--- config.mk ---
export PLATFORM = ihp-sg13g2
export DESIGN_NAME = la_ioringctl
export DESIGN_NICKNAME = d
export VERILOG_FILES = /design/src/rtl/la_ioringctl.sv
export SDC_FILE = /design/constraint.sdc
export NUM_CORES = 1
export LEC_CHECK = 0
export ABC_CLOCK_PERIOD_IN_PS = 1900
export BUFFER_PORTS_ARGS = -buffer_cell sg13g2_buf_2
export CORE_MARGIN = 20
export CORE_UTILIZATION = 62
export DETAILED_ROUTE_END_ITERATION = 12
export PLACE_DENSITY = 0.94
export SYNTH_ARGS = -nofsm -noshare
export SYNTH_HDL_FRONTEND = slang
export SYNTH_SLANG_ARGS = --single-unit
--- constraint.sdc ---
create_clock -name clk -period 1.9 [get_ports clk]
set_input_delay 0.19 -clock clk [delete_from_list [all_inputs] [get_ports clk]]
set_output_delay 0.19 -clock clk [all_outputs]
set_load 0.02 [all_outputs]
--- src/rtl/la_ioringctl.sv ---
// Serial configuration master for the IO ring: shifts valid/ready config words
// MSB first onto sclk/sdata, then pulses a ring-wide latch once per chain.
module la_ioringctl #(
  parameter int RINGW  = 8,
  parameter int CFGW   = 16,
  parameter int NCELLS = 32,
  parameter int DIV    = 4
) (
  input  logic             clk,
  input  logic             nreset,
  input  logic             cfg_valid,
  output logic             cfg_ready,
  input  logic [CFGW-1:0]  cfg_data,
  input  logic             cfg_last,
  output logic             busy,
  output logic             done,
  output logic             err,
  output logic [RINGW-1:0] ioring
);

  localparam int PW = (2 * DIV > 2) ? $clog2(2 * DIV) : 1;
  localparam int BW = (CFGW > 2) ? $clog2(CFGW) : 1;
  localparam int WW = $clog2(NCELLS + 1);

  localparam logic [PW-1:0] PH_LAST  = PW'(2 * DIV - 1);
  localparam logic [PW-1:0] LAT_LAST = PW'(DIV - 1);
  localparam logic [BW-1:0] BIT_LAST = BW'(CFGW - 1);
  localparam logic [WW-1:0] W_MAX    = WW'(NCELLS);

  typedef enum logic [1:0] {
    S_IDLE,
    S_SHIFT,
    S_WAIT,
    S_LATCH
  } state_t;

  state_t          state_reg, state_next;
  logic [CFGW-1:0] shreg_reg, shreg_next;
  logic [PW-1:0]   ph_reg, ph_next;
  logic [BW-1:0]   bit_reg, bit_next;
  logic [WW-1:0]   wcnt_reg, wcnt_next;
  logic            last_reg, last_next;
  logic            ready_reg, ready_next;
  logic            busy_reg, busy_next;
  logic            done_reg, done_next;
  logic            err_reg, err_next;
  logic            sclk_reg, sclk_next;
  logic            sdata_reg, sdata_next;
  logic            latch_reg, latch_next;
  logic            rnrst_reg, rnrst_next;

  logic            accept;
  logic [CFGW-1:0] sh_shifted;

  assign accept     = cfg_valid && ready_reg;
  assign sh_shifted = shreg_reg << 1;

  always_ff @(posedge clk) begin
    if (!nreset) begin
      state_reg <= S_IDLE;
      shreg_reg <= '0;
      ph_reg    <= '0;
      bit_reg   <= '0;
      wcnt_reg  <= '0;
      last_reg  <= 1'b0;
      ready_reg <= 1'b0;
      busy_reg  <= 1'b0;
      done_reg  <= 1'b0;
      err_reg   <= 1'b0;
      sclk_reg  <= 1'b0;
      sdata_reg <= 1'b0;
      latch_reg <= 1'b0;
      rnrst_reg <= 1'b0;
    end else begin
      state_reg <= state_next;
      shreg_reg <= shreg_next;
      ph_reg    <= ph_next;
      bit_reg   <= bit_next;
      wcnt_reg  <= wcnt_next;
      last_reg  <= last_next;
      ready_reg <= ready_next;
      busy_reg  <= busy_next;
      done_reg  <= done_next;
      err_reg   <= err_next;
      sclk_reg  <= sclk_next;
      sdata_reg <= sdata_next;
      latch_reg <= latch_next;
      rnrst_reg <= rnrst_next;
    end
  end

  // All outputs are computed here for the following cycle and registered.
  always_comb begin
    state_next = state_reg;
    shreg_next = shreg_reg;
    ph_next    = ph_reg;
    bit_next   = bit_reg;
    wcnt_next  = wcnt_reg;
    last_next  = last_reg;
    ready_next = ready_reg;
    busy_next  = busy_reg;
    done_next  = 1'b0;
    err_next   = err_reg;
    sclk_next  = sclk_reg;
    sdata_next = sdata_reg;
    latch_next = latch_reg;
    rnrst_next = 1'b1;

    case (state_reg)
      S_IDLE, S_WAIT: begin
        ready_next = 1'b1;
        busy_next  = (state_reg == S_WAIT);
        if (accept) begin
          state_next = S_SHIFT;
          shreg_next = cfg_data;
          last_next  = cfg_last;
          sdata_next = cfg_data[CFGW-1];
          sclk_next  = 1'b0;
          ph_next    = '0;
          bit_next   = '0;
          ready_next = 1'b0;
          busy_next  = 1'b1;
          if (state_reg == S_IDLE) begin
            err_next  = 1'b0;
            wcnt_next = WW'(1);
          end else begin
            wcnt_next = wcnt_reg + WW'(1);
          end
        end
      end

      S_SHIFT: begin
        if (ph_reg == PH_LAST) begin
          ph_next   = '0;
          sclk_next = 1'b0;
          if (bit_reg == BIT_LAST) begin
            sdata_next = 1'b0;
            if (last_reg || (wcnt_reg == W_MAX)) begin
              state_next = S_LATCH;
              latch_next = 1'b1;
              err_next   = err_reg | ~last_reg;
            end else begin
              state_next = S_WAIT;
              ready_next = 1'b1;
            end
          end else begin
            bit_next   = bit_reg + BW'(1);
            shreg_next = sh_shifted;
            sdata_next = sh_shifted[CFGW-1];
          end
        end else begin
          ph_next   = ph_reg + PW'(1);
          sclk_next = ((int'(ph_reg) + 1) >= DIV);
        end
      end

      S_LATCH: begin
        if (ph_reg == LAT_LAST) begin
          state_next = S_IDLE;
          latch_next = 1'b0;
          done_next  = 1'b1;
          ready_next = 1'b1;
          busy_next  = 1'b0;
          wcnt_next  = '0;
          ph_next    = '0;
        end else begin
          ph_next = ph_reg + PW'(1);
        end
      end

      default: state_next = S_IDLE;
    endcase
  end

  assign cfg_ready = ready_reg;
  assign busy      = busy_reg;
  assign done      = done_reg;
  assign err       = err_reg;

  assign ioring[0] = sclk_reg;
  assign ioring[1] = sdata_reg;
  assign ioring[2] = latch_reg;
  assign ioring[3] = rnrst_reg;

  generate
    for (genvar gi = 4; gi < RINGW; gi++) begin : g_unused
      assign ioring[gi] = 1'b0;
    end
  endgenerate

endmodule

--- ihp-sg13g2_excerpts/config.mk ---
# From ihp-sg13g2/config.mk (excerpt)
# The design's config.mk overrides what is set with ?=.
export DONT_USE_CELLS += \
sg13g2_lgcp_1 \
sg13g2_sighold \
sg13g2_slgcp_1 \
sg13g2_dfrbp_2
export CORE_MARGIN ?= 17.5
export PLACE_DENSITY ?= 0.65
export MIN_ROUTING_LAYER    ?= Metal2
export MAX_ROUTING_LAYER    ?= Metal5
--- ihp-sg13g2_excerpts/tech.lef ---
# From ihp-sg13g2/lef/sg13g2_tech.lef (excerpt)
LAYER Metal2
  TYPE ROUTING ;
  DIRECTION VERTICAL ;
  PITCH 0.48 ;
  WIDTH 0.20 ;
END Metal2
LAYER Metal3
  TYPE ROUTING ;
  DIRECTION HORIZONTAL ;
  PITCH 0.42 ;
  WIDTH 0.20 ;
END Metal3
LAYER Metal4
  TYPE ROUTING ;
  DIRECTION VERTICAL ;
  PITCH 0.48 ;
  WIDTH 0.20 ;
END Metal4
LAYER Metal5
  TYPE ROUTING ;
  DIRECTION HORIZONTAL ;
  PITCH 0.42 ;
  WIDTH 0.20 ;
END Metal5
# From ihp-sg13g2/lef/sg13g2_stdcell.lef (excerpt)
SITE CoreSite
  CLASS CORE ;
  SIZE 0.48 BY 3.78 ;
END CoreSite
--- ihp-sg13g2_excerpts/setRC.tcl ---
# From ihp-sg13g2/setRC.tcl (excerpt)
# Resistance in kohm and capacitance in pF, per um of wire. Final timing uses extracted values instead.
set_layer_rc -layer Metal2 -resistance 2.53519E-03 -capacitance 1.69121E-04
set_layer_rc -layer Metal3 -resistance 1.54329E-03 -capacitance 1.82832E-04
set_layer_rc -layer Metal4 -resistance 6.31424E-04 -capacitance 1.66454E-04
set_layer_rc -layer Metal5 -resistance 6.84051E-04 -capacitance 8.57431E-05
set_wire_rc -signal -resistance 2.07259E-03 -capacitance 1.73072E-04
set_wire_rc -clock -resistance 2.48603E-03 -capacitance 1.44812E-04
--- ihp-sg13g2_excerpts/cells.lib ---
/* An excerpt, not the whole library; the values are those that the flow read. It holds, for a
   selection of cell families, the type with the most instances after synthesis (run 1). It also
   covers part of the worst setup path after layout (run 1). Delay tables are given for some arcs of
   that path. Everything else is left out. */
/* ihp-sg13g2/lib/sg13g2_stdcell_typ_1p20V_25C.lib */
library (sg13g2_stdcell_typ_1p20V_25C) {
  delay_model : table_lookup;
  capacitive_load_unit (1,pf);
  leakage_power_unit : "1pW";
  time_unit : "1ns";
  voltage_unit : "1V";
  nom_temperature : 25;
  nom_voltage : 1.2;
  operating_conditions (sg13g2_stdcell_typ_1p20V_25C) {
    process : 1;
    temperature : 25;
    voltage : 1.2;
  }
  lu_table_template (TIMING_DELAY_7x7ds1) {
    variable_1 : input_net_transition;
    variable_2 : total_output_net_capacitance;
  }
  cell (sg13g2_a21oi_1) {
    area : 9.072;
    cell_leakage_power : 114.477;
    pin (Y) {
      direction : "output";
      function : "!((A1*A2)+B1)";
      max_capacitance : 0.3;
    }
    pin (A1) {
      direction : "input";
      capacitance : 0.00301392;
    }
    pin (A2) {
      direction : "input";
      capacitance : 0.00304949;
    }
    pin (B1) {
      direction : "input";
      capacitance : 0.00287829;
    }
  }
  cell (sg13g2_buf_1) {
    area : 7.2576;
    cell_leakage_power : 110.317;
    pin (X) {
      direction : "output";
      function : "A";
      max_capacitance : 0.3;
      timing () {
        related_pin : "A";
        timing_sense : positive_unate;
        timing_type : combinational;
        cell_rise (TIMING_DELAY_7x7ds1) {
          index_1 ("0.0186, 0.0966, 0.174, 0.3294, 0.6408, 1.263, 2.5074");
          index_2 ("0.001, 0.0234, 0.039, 0.0648, 0.108, 0.18, 0.3");
          values ( \
            "0.0497009, 0.115315, 0.158891, 0.230819, 0.350969, 0.551218, 0.884669", \
            "0.0829743, 0.149228, 0.192875, 0.26469, 0.385024, 0.585176, 0.91895", \
            "0.103788, 0.170779, 0.214343, 0.286279, 0.406452, 0.606907, 0.940268", \
            "0.132908, 0.202704, 0.246186, 0.317797, 0.437829, 0.63809, 0.971759", \
            "0.172056, 0.249008, 0.292117, 0.363637, 0.483223, 0.683356, 1.01661", \
            "0.224761, 0.315172, 0.358203, 0.429152, 0.5489, 0.747993, 1.08054", \
            "0.295565, 0.406667, 0.45348, 0.525325, 0.64542, 0.845755, 1.1786" \
          );
        }
      }
    }
    pin (A) {
      direction : "input";
      capacitance : 0.00226339;
    }
  }
  cell (sg13g2_dfrbpq_1) {
    area : 48.9888;
    cell_leakage_power : 510.516;
    pin (Q) {
      direction : "output";
      function : "IQ";
      max_capacitance : 0.3;
    }
    pin (CLK) {
      direction : "input";
      capacitance : 0.00276968;
    }
    pin (D) {
      direction : "input";
      capacitance : 0.00141962;
    }
    pin (RESET_B) {
      direction : "input";
      capacitance : 0.00508666;
    }
    ff (IQ,IQN) {
      clear : "RESET_B'";
      clocked_on : "CLK";
      next_state : "D";
    }
  }
  cell (sg13g2_nand2_1) {
    area : 7.2576;
    cell_leakage_power : 81.2456;
    pin (Y) {
      direction : "output";
      function : "!(A*B)";
      max_capacitance : 0.3;
    }
    pin (A) {
      direction : "input";
      capacitance : 0.00288593;
    }
    pin (B) {
      direction : "input";
      capacitance : 0.00297812;
    }
  }
  cell (sg13g2_nand4_1) {
    area : 10.8864;
    pin (Y) {
      direction : "output";
      function : "!(A*B*C*D)";
      max_capacitance : 0.3;
      timing () {
        related_pin : "D";
        timing_sense : negative_unate;
        timing_type : combinational;
        cell_rise (TIMING_DELAY_7x7ds1) {
          index_1 ("0.0186, 0.0966, 0.174, 0.3294, 0.6408, 1.263, 2.5074");
          index_2 ("0.001, 0.0234, 0.039, 0.0648, 0.108, 0.18, 0.3");
          values ( \
            "0.0341768, 0.100116, 0.144279, 0.215922, 0.335954, 0.535494, 0.867365", \
            "0.0675785, 0.143957, 0.188561, 0.260605, 0.380482, 0.580152, 0.911983", \
            "0.0875561, 0.180406, 0.228904, 0.302921, 0.423152, 0.622513, 0.954425", \
            "0.114669, 0.238489, 0.297781, 0.382214, 0.509177, 0.710683, 1.04267", \
            "0.150398, 0.323961, 0.403129, 0.511877, 0.66282, 0.881918, 1.22168", \
            "0.191884, 0.435827, 0.548341, 0.695211, 0.89544, 1.16492, 1.54821", \
            "0.234669, 0.573732, 0.735272, 0.947858, 1.22359, 1.58963, 2.07837" \
          );
        }
      }
    }
    pin (A) {
      direction : "input";
      capacitance : 0.00287103;
    }
    pin (B) {
      direction : "input";
      capacitance : 0.00301034;
    }
    pin (C) {
      direction : "input";
      capacitance : 0.00302907;
    }
    pin (D) {
      direction : "input";
      capacitance : 0.00299934;
    }
  }
  cell (sg13g2_o21ai_1) {
    area : 9.072;
    cell_leakage_power : 126.64;
    pin (Y) {
      direction : "output";
      function : "!((A1+A2)*B1)";
      max_capacitance : 0.3;
    }
    pin (A1) {
      direction : "input";
      capacitance : 0.00337155;
    }
    pin (A2) {
      direction : "input";
      capacitance : 0.0033406;
    }
    pin (B1) {
      direction : "input";
      capacitance : 0.00320963;
    }
  }
}
# Use of the excerpt's cells after synthesis (run 1)
synth_cells_by_type:
  columns: ["lib_cell", "count", "area_um2"]
  rows:
  - ["dfrbpq_1", 39, 1910.6]
  - ["o21ai_1", 29, 263.1]
  - ["nand2_1", 23, 166.9]
  - ["nand4_1", 21, 228.6]
  - ["buf_1", 18, 130.6]
  - ["a21oi_1", 17, 154.2]
  - ["other types (23)", 102, 1170.1]
  - ["all cells", 249, 4024.2]

# Slew, load and delay along the final worst setup path (run 1)
# Loads are pin plus wire capacitance. Wire resistance can move a delay away from a plain table lookup.
layout_path_start:
  path_kind: "register to register"
  launch_clock_arrival_ns: 0.2233
layout_path_arcs:
  columns: ["lib_cell", "pins", "edges", "wire_delay_in_ns", "input_slew_ns", "load_pF", "cell_delay_ns"]
  rows:
  - ["dfrbpq_1", "CLK -> Q", "rise -> rise", 0.0000, 0.0385, 0.0098, 0.1915]
  - ["buf_1", "A -> X", "rise -> rise", 0.0000, 0.0492, 0.0307, 0.1490]
  - ["and3_1", "A -> X", "rise -> rise", 0.0002, 0.1310, 0.0326, 0.2346]
  - ["nand3_1", "A -> Y", "rise -> fall", 0.0007, 0.1433, 0.0131, 0.1648]
  - ["buf_1", "A -> X", "fall -> fall", 0.0002, 0.1422, 0.0343, 0.1787]
  - ["buf_1", "A -> X", "fall -> fall", 0.0004, 0.1124, 0.0358, 0.1741]
  - ["nand4_1", "D -> Y", "fall -> rise", 0.0003, 0.1166, 0.0042, 0.0844]
  - ["nand2_1", "A -> Y", "rise -> fall", 0.0000, 0.0593, 0.0065, 0.0675]
layout_capture:
  arrival_time_ns: 1.4698
  t_required_ns: 2.0041
  path_slack_ns: 0.5342

==> results of run 1 <==
worst max path at each step:
stage | startpoint | end | slack (ns) | depth (start not counted)
5_1_grt | state_reg[0] | shreg_reg[0] | 0.44 | 7
6_report | state_reg[0] | shreg_reg[0] | 0.53 | 7
3_5_place_dp | state_reg[0] | shreg_reg[0] | 0.56 | 7
2_1_floorplan | state_reg[0] | shreg_reg[10] | 0.86 | 9
3_3_place_gp | state_reg[0] | shreg_reg[1] | 0.62 | 6
4_1_cts | state_reg[0] | shreg_reg[0] | 0.54 | 7
through the flow:
step | instances | worst slack, ns
after CTS | 320 | 0.5373
final | 320 | 0.5342
after global placement | 310 | 0.6211
after floorplan | 290 | 0.8582
after global routing | 320 | 0.4385
after detailed placement | 310 | 0.5620
power groups by stage:
stage	registers, W	clock network, W	logic, W
floorplan	0.00130	0	0.000464
global placement	0.00131	0	0.000518
detailed placement	0.00132	0	0.000532
CTS	0.00130	0.000361	0.000538
global route	0.00131	0.000398	0.000592
finish	0.00130	0.000356	0.000544
layout by cell type, fill, tap and decap left out:
cell / netlist / final
a21o_1: 1 / 1
a21oi_1: 17 / 17
a221oi_1: 2 / 2
a22oi_1: 5 / 5
and2_1: 4 / 4
and3_1: 3 / 3
and4_1: 1 / 1
buf_1: 18 / 21
buf_2: 4 / 28
buf_4: 4 / 9
dfrbpq_1: 39 / 39
inv_1: 7 / 8
mux2_1: 16 / 16
nand2_1: 23 / 23
nand2b_1: 6 / 6
nand3_1: 8 / 8
nand3b_1: 3 / 3
nand4_1: 21 / 21
nor2_1: 16 / 16
nor2b_1: 4 / 4
nor2b_2: 1 / 1
nor3_1: 5 / 5
o21ai_1: 29 / 29
or4_1: 2 / 2
tiehi: 1 / 39
tielo: 1 / 4
xnor2_1: 2 / 2
xor2_1: 3 / 3
layer usage:
layer / vias up / GRT usage, %
Metal3: 86 / 10.07
Metal4: 0 / 0.6002
Metal5: - / 0
Metal2: 877 / 19.11
Metal1: 1002 / -
cells by family (layout without fill, tap and decap cells):
logic type,after synthesis,after routing
other,2,43
multiplexers,16,16
buffers and inverters,36,66
AND/OR/NAND/NOR,97,97
XOR/XNOR,5,5
flip-flops,39,39
AO/OA/AOI/OAI,54,54
final cells by class:
class	instances	area [um2]	area share (%)
clock inverter	1	5.443	0.1191
clock buffer	9	130.6	2.859
sequential	39	1911	41.82
multi-input combinational	172	1765	38.64
inverter	7	38.10	0.8340
timing repair buffer	49	406.4	8.896
tie	43	312.1	6.831
critical path, stage by stage, from the launching register on:
cell,delay (ns)
dfrbpq_1,0.19
buf_1,0.15
and3_1,0.23
nand3_1,0.16
buf_1,0.18
buf_1,0.17
nand4_1,0.08
nand2_1,0.07
==> run metrics, run 1 <==
status=complete, no violations; Synth Flop Type=dfrbpq_1; Worst EP required=2.00 ns; Simple-Gate Fraction of Synth Area=22.09%; Post-route DRC=0; leakage power=117.6 nW; tap cells=0; Worst-Margin Slew=0.3172 ns; layout filler cell count=260; sequential-to-total area share from yosys stat=47.48%; Core Rows=20; most frequent cell after synthesis=dfrbpq_1; max-fanout violation count=0; Synth cell types=29; initial core utilization=66.41%; Starting DRT DRC Count=130; Sw Ratio=24.15%; Yosys top cell area share=47.48%; routability cong.=0.4694; CTS tree=done; Slew HR=87.35%; Final period util=71.88%; Hold-fix buffers, CTS=0; Max Cap Viol=0; Final #Nets=341; post-synthesis instance total=249; DP Wirelength=5390 um; fin. max-slew vios=0; Die Span X=120.6 um; GRT Residual Overflow=0; largest cells by area after synthesis=dfrbpq_1 (47%), mux2_1 (7.2%), o21ai_1 (6.5%); Pint=0.001670 W; Hold Vio Cnt, Final=0; Data arrival, critical path=1.47 ns; Netlist Area Pre-Place=4024 um2; Via density=6.141; DR pass1 iterations=4; path type of the worst setup path=reg -> reg; Ant. Diodes=0; post-CTS setup buffer count=0; number of global-route vias before repair=1915; full die area=14540 um2; FMAX=732.2 MHz; GRT Util Overall=7.133%; IO Port Bufs=27; hold path start=nreset; final core occ=75.39%; first-pass GRT wire length=11400 um; Setup Skew=0.002569 ns; length in cells of the worst reg-to-reg path=7; Hold WS=0.1050 ns; Clock Latency Late Sink=0.23 ns; synthesized-area fraction occupied by xor and xnor cells=1.804%; core area=6060 um2; Net Sw Power=0.0005317 W; Reg power frac=59.1%; combinational power share=24.7%; Highest Signal Layer=Metal4; initial antenna violation count=0; post-route ant nets=0; largest net degree at the start of global routing=9; fin area=4569 um2; post-synthesis mux area share=7.214%; compound-gate portion of the synthesized area=12.76%; Worst R2R Setup Slack=0.53 ns; CP max FO=8; Routed Metal2 length=3602 um; drt total wl=7100 um; post-CTS sizing=0; I/O Pins=32; reg2reg end=shreg_reg[0]; hold path depth=1; CP Capture Type=flip-flop; synth cell count leaders=dfrbpq_1 (39), o21ai_1 (29), nand2_1 (23), nand4_1 (21), buf_1 (18); Setup violations, final=0; hold endpoint=rnrst_reg; number of CTS-inserted buffers=9; CP startpoint kind=flip-flop; clock sink count=39; Max Root-Sink Buffers=2; clock-pin slew on the worst setup and hold paths=0.04 ns; vias after detailed routing=1965; Hold Crit Class=in -> reg; share of post-route cells with drive strength above 1=11.88%; largest family of logic cells by synthesized area=simple AND/OR/NAND/NOR gates; clock root buffer=buf_4; unrepaired setup endpoints after global routing=no; H-tree levels=3; Yosys top cell by area=dfrbpq_1; final worst path period need=1.366 ns; register bit total from synthesis=39; Clock Power Share=16.2%; Tot Pwr=0.002202 W; Avg Cell Area, Syn=16.16 um2; Max VDD drop=4621 uV; die height=120.6 um; Metal3 wire len=2944 um; area growth from synthesis to layout=13.53%; setup_tns=0 ns; Metal4 wire length=553 um; cell area after placement=4433 um2; max reg flops=15; yosys warns=1; WL per Instance=22.19 um; PwrDens=482.0 nW/um2; reg-to-reg startpoint=state_reg[0]
Power figures use the tool's default switching activity.
==> run 2: changes to the inputs <==
==> config.mk (replaced) <==
export PLATFORM = ihp-sg13g2
export DESIGN_NAME = la_ioringctl
export DESIGN_NICKNAME = d
export VERILOG_FILES = /design/src/rtl/la_ioringctl.sv
export SDC_FILE = /design/constraint.sdc
export NUM_CORES = 1
export LEC_CHECK = 0
export ABC_AREA = 1
export ABC_CLOCK_PERIOD_IN_PS = 1200
export BUFFER_PORTS_ARGS = -buffer_cell sg13g2_buf_2
export CORE_MARGIN = 20
export CORE_UTILIZATION = 51
export DETAILED_ROUTE_END_ITERATION = 12
export PLACE_DENSITY = 0.84
export SYNTH_ARGS = -nofsm -noshare
export SYNTH_HDL_FRONTEND = slang
export SYNTH_SLANG_ARGS = --single-unit
==> constraint.sdc (replaced) <==
create_clock -name clk -period 1.2 [get_ports clk]
set_input_delay 0.12 -clock clk [delete_from_list [all_inputs] [get_ports clk]]
set_output_delay 0.12 -clock clk [all_outputs]
set_load 0.02 [all_outputs]
==> run metrics, run 2 <==
post-synthesis instance total=249 (unchanged); I/O Pins=32 (unchanged); largest cells by area after synthesis=dfrbpq_1 (53%), a21oi_1 (12%), o21ai_1 (6.5%); clock sink count=39 (unchanged); Final Non-Filler Cells=343 (+7.2%); Via density=5.012 (-18%); most frequent cell after synthesis=a21oi_1; FMAX=883.6 MHz (+21%); Max Root-Sink Buffers=2 (unchanged); layout filler cell count=347 (+33%); Final period util=94.31% (+22 points); Post-route DRC=0 (unchanged); Max Cap Viol=0 (unchanged); hold path start=nreset; max-fanout violation count=0 (unchanged); Hold-fix buffers, CTS=0 (unchanged); reg-to-reg startpoint=ph_reg[1]; Synth cell types=19 (-34%); H-tree levels=3 (unchanged); hold path depth=3 (+2); CTS tree=done; Avg Cell Area, Syn=14.56 um2 (-9.9%); core area=6668 um2 (+10%); Setup violations, final=0 (unchanged); sequential-to-total area share from yosys stat=52.70% (+5.2 points); Netlist Area Pre-Place=3625 um2 (-9.9%); initial core utilization=54.37% (-12 points); routability cong.=0.5007 (+6.7%); PwrDens=654.8 nW/um2 (+36%); status=complete, no violations; Setup Skew=0.007521 ns (+0.004953 ns); worst setup path start=ph_reg[1]; GRT Util Overall=5.853% (-1.3 points); number of global-route vias before repair=1731 (-9.6%); max reg flops=15 (unchanged); CP max FO=8 (unchanged); CP startpoint kind=flip-flop; Hold Crit Class=in -> reg; vias after detailed routing=1719 (-13%); most common cell after layout, fill and taps aside=a21oi_1; final worst slack=0.06828 ns (-0.4659 ns); die height=124.3 um (+3.1%); drt total wl=6206 um (-13%); Synth Flop Type=dfrbpq_1; path type of the worst setup path=reg -> reg; Worst EP required=1.29 ns (-0.71 ns); Worst-Margin Slew=0.1667 ns (-0.1505 ns); largest net degree at the start of global routing=9 (unchanged); full die area=15450 um2 (+6.3%); GRT Residual Overflow=0 (unchanged); WL per Instance=18.09 um (-18%); Final #Nets=364 (+6.7%); Slew HR=93.35% (+6.0 points); DR pass1 iterations=4 (unchanged); IO Port Bufs=27 (unchanged); dpl cells=326 (+5.2%); share of post-route cells with drive strength above 1=15.16% (+3.3 points); crit path cell chain=nand2_2 > nor2_2 > nand2_1 > o21ai_1 > buf_4 > buf_4 > o21ai_1 > a21oi_1; Max VDD drop=4751 uV (+2.8%); Ant. Diodes=0 (unchanged); Tot Pwr=0.002925 W (+33%); area growth from synthesis to layout=23.22%; clock root buffer=buf_4; Yosys top cell area share=52.70% (+5.2 points); commonest cells after routing, fill and taps aside=a21oi_1 (46), tiehi (39), dfrbpq_1 (37); clock-pin slew on the worst setup and hold paths=0.04 ns (about the same); final worst path period need=1.132 ns (-0.2341 ns); Clock Latency Late Sink=0.22 ns (about the same); leakage power=155.4 nW (+32%); initial antenna violation count=0 (unchanged); register bit total from synthesis=39 (unchanged); Yosys top cell by area=dfrbpq_1; Hold WS=0.09757 ns (-0.007434 ns); final core occ=66.99% (-8.4 points); Data arrival, critical path=1.22 ns (-0.25 ns); synth cell count leaders=a21oi_1 (46), dfrbpq_1 (39), nand2_1 (28), nor2_1 (27), o21ai_1 (26); Starting DRT DRC Count=76 (-42%); CP Capture Type=flip-flop; Crit-path slowest cell=dfrbpq_1; fin. max-slew vios=0 (unchanged); Hold Vio Cnt, Final=0 (unchanged); yosys warns=1 (unchanged); length in cells of the worst reg-to-reg path=8 (+1); DP Wirelength=4974 um (-7.7%); Place WS=0.02852 ns (-0.5335 ns); first-pass GRT wire length=10090 um (-11%); tap cells=0 (unchanged); post-route ant nets=0 (unchanged); Die Span X=124.3 um (+3.1%); Critical Path Max Stage Delay=0.23 ns (about the same); Core Rows=21 (+5.0%); number of CTS-inserted buffers=9 (unchanged)
==> run 2: cell families (layout without fill, tap and decap cells) <==
group	after synthesis	count (layout)	share of synthesized area (%)
buf+inv	39	92	6.807
simple gates	93	93	20.77
flops	39	39	52.70
xor+xnor	1	1	0.4004
compound gates	75	75	18.92
other cells	2	43	0.4004
==> run 2: worst max-delay path, delay by kind of cell (launching register included) <==
family | cells | cell delay, ns
and+or+nand+nor | 3 | 0.26
DFF | 1 | 0.23
AOI/OAI and AO/OA | 3 | 0.26
buffers and inverters | 2 | 0.25
==> run 2: layout make-up <==
cell class / instances / area (um2) / share of cell area [%]
sequential: 39 / 1914 / 42.85
multi-input combinational: 169 / 1475 / 33.02
timing repair buffer: 60 / 508.0 / 11.37
tie: 43 / 312.1 / 6.986
clock buffer: 9 / 130.6 / 2.924
inverter: 22 / 121.6 / 2.721
clock inverter: 1 / 5.443 / 0.1219
==> run 2: layer usage <==
layer   part of all wire, %  track usage (%)  wire (um)
Metal2                   54            15.25       3370
Metal3                   42            8.910       2581
Metal4                  4.1          0.06050        254
Metal5                    0                0          0
==> run 2: worst paths after layout <==
path | slack [ns] | endpoint
setup / recovery | 0.07 | shreg_reg[13]
hold / removal | 0.1 | ph_reg[1]
setup reg to reg | 0.07 | shreg_reg[13]
hold reg to reg | 0.30 | latch_reg
==> run 2: metrics by stage <==
stage                TNS [ns]  instance area, um2
floorplan                   0                3923
global placement            0                4240
detailed placement          0                4240
CTS                         0                4376
global route        -0.009464                4467
finish                      0                4467
==> run 2: repair_timing <==
item,CTS,global route
endpoints found under the setup margin,0,29
resized for setup,0,13
setup buffers,0,7
==> run 2: report_power, final <==
group          switching, W  internal, W
registers         0.0000421      0.00190
logic              0.000266     0.000169
clock network      0.000275     0.000277
total              0.000584      0.00234
==> run 3: changes to the inputs <==
--- a/config.mk
+++ b/config.mk
@@ -12,6 +12,7 @@
 export CORE_UTILIZATION = 51
 export DETAILED_ROUTE_END_ITERATION = 12
 export PLACE_DENSITY = 0.84
+export REMOVE_ABC_BUFFERS = 1
 export SYNTH_ARGS = -nofsm -noshare
 export SYNTH_HDL_FRONTEND = slang
 export SYNTH_SLANG_ARGS = --single-unit
==> run metrics, run 3 (synthesis results as in run 2) <==
final core occ=66.67% (-0.33 points); clock root buffer=buf_4; tap cells=0 (unchanged); fin. max-slew vios=0 (unchanged); core area=6668 um2 (unchanged); worst setup path start=state_reg[0]; CP max FO=8 (unchanged); IO Port Bufs=27 (unchanged); Die Span X=124.3 um (unchanged); fin area=4445 um2 (-0.49%); Slew HR=92.42% (-0.93 points); Max Root-Sink Buffers=2 (unchanged); share of post-route cells with drive strength above 1=15.00% (-0.16 points); Via density=5.206 (+3.9%); area growth from synthesis to layout=22.62%; cell area after placement=4235 um2 (-0.13%); Hold WS=0.09983 ns (+0.002264 ns); routability cong.=0.5035 (+0.56%); Hold Vio Cnt, Final=0 (unchanged); Max VDD drop=5954 uV (+25%); Ant. Diodes=0 (unchanged); WL per Instance=18.44 um (+1.9%); CP startpoint kind=flip-flop; Metal4 wire length=170 um (-33%); hold path start=cfg_last; clock sink count=39 (unchanged); Place WS=0.008752 ns (-0.01976 ns); Clock Latency Late Sink=0.22 ns (about the same); die height=124.3 um (unchanged); vias after detailed routing=1770 (+3.0%); dpl cells=326 (unchanged); Setup violations, final=0 (unchanged); status=complete, no violations; DR pass1 iterations=4 (unchanged); reg-to-reg startpoint=state_reg[0]; Crit-path slowest cell=dfrbpq_2; Core Rows=21 (unchanged); CTS tree=done; Metal3 wire len=2509 um (-2.8%); unrepaired setup endpoints after global routing=yes; initial core utilization=54.37% (unchanged); number of CTS-inserted buffers=9 (unchanged); commonest cells after routing, fill and taps aside=a21oi_1 (46), tiehi (39), dfrbpq_1 (36); Final Non-Filler Cells=340 (-0.87%); DP Wirelength=4927 um (-0.94%); Data arrival, critical path=1.21 ns (about the same); full die area=15450 um2 (unchanged); Starting DRT DRC Count=98 (+29%); crit path cell chain=inv_1 > nor2_2 > nand2_1 > o21ai_1 > buf_2 > buf_4 > o21ai_1 > a21oi_1; first-pass GRT wire length=9921 um (-1.6%); Final period util=93.19% (-1.1 points); Worst EP required=1.30 ns (about the same); Critical Path Max Stage Delay=0.21 ns (-0.02 ns); drt total wl=6271 um (+1.0%); Final #Nets=361 (-0.82%); FMAX=894.3 MHz (+1.2%); largest net degree at the start of global routing=9 (unchanged); Worst-Margin Slew=0.1901 ns (+0.02342 ns); GRT Residual Overflow=0 (unchanged); Post-route DRC=0 (unchanged); leakage power=153.9 nW (-0.94%); final worst slack=0.08175 ns (+0.01348 ns); most common cell after layout, fill and taps aside=a21oi_1; PwrDens=662.0 nW/um2 (+1.1%); final worst path period need=1.118 ns (-0.01348 ns); number of global-route vias before repair=1725 (-0.35%); initial antenna violation count=0 (unchanged); Setup Skew=0.005887 ns (-0.001635 ns); H-tree levels=3 (unchanged); I/O Pins=32 (unchanged); path type of the worst setup path=reg -> reg; crit-path most repeated cell=o21ai_1; Max Cap Viol=0 (unchanged); Hold Crit Class=in -> reg; max-fanout violation count=0 (unchanged); clock-pin slew on the worst setup and hold paths=0.04 ns (about the same); CP Capture Type=flip-flop; max reg flops=15 (unchanged); post-route ant nets=0 (unchanged); GRT Util Overall=5.761% (-0.091 points); Routed Metal2 length=3591 um (+6.6%)
-- run 3: timing repair --
action,in CTS,in global routing
pin swaps,0,2
endpoints found under the hold margin,0,0
setup buffers,0,4
hold buffers,0,0
cloned,0,0
setup endpoints to repair,1,27
resized for setup,1,13
-- run 3: layer usage --
layer / track usage, % / share of wire, % / up-vias
Metal4: 0 / 2.7 / 0
Metal1: - / - / 985
Metal5: 0 / 0 / -
Metal3: 8.362 / 40 / 31
Metal2: 15.61 / 57 / 754
-- run 3: worst max-delay path: cells and delay by family, from the launching register on --
family / cells / cell delay [ns]
buffers and inverters: 3 / 0.32
AOI/OAI and AO/OA: 3 / 0.24
and+or+nand+nor: 2 / 0.21
DFF: 1 / 0.21
-- run 3: final cells by class --
| cell class | instances | area (um2) |
|---|---|---|
| inverter | 22 | 123.4 |
| fill | 357 | 2223 |
| sequential | 39 | 1916 |
| multi-input combinational | 169 | 1468 |
| timing repair buffer | 57 | 489.9 |
| clock inverter | 1 | 5.443 |
| tie | 43 | 312.1 |
| clock buffer | 9 | 130.6 |
-- run 3: worst paths after layout --
| check | endpoint | slack (ns) | depth (start not counted) |
|---|---|---|---|
| setup / recovery | shreg_reg[9] | 0.08 | 8 |
| hold / removal | last_reg | 0.1 | 3 |
| setup reg to reg | shreg_reg[9] | 0.08 | 8 |
| hold reg to reg | latch_reg | 0.30 | 2 |
-- run 3: report_power, final --
part | switching (W) | internal, W
sequential | 0.0000432 | 0.00190
clock | 0.000287 | 0.000277
combinational | 0.000269 | 0.000170
total | 0.000599 | 0.00234
-- run 3: through the flow --
stage | power [W] | setup TNS [ns]
CTS | 0.002927 | 0
global placement | 0.002350 | 0
finish | 0.002943 | 0
global route | 0.003073 | -0.2114
detailed placement | 0.002366 | 0
floorplan | 0.002209 | -14.35
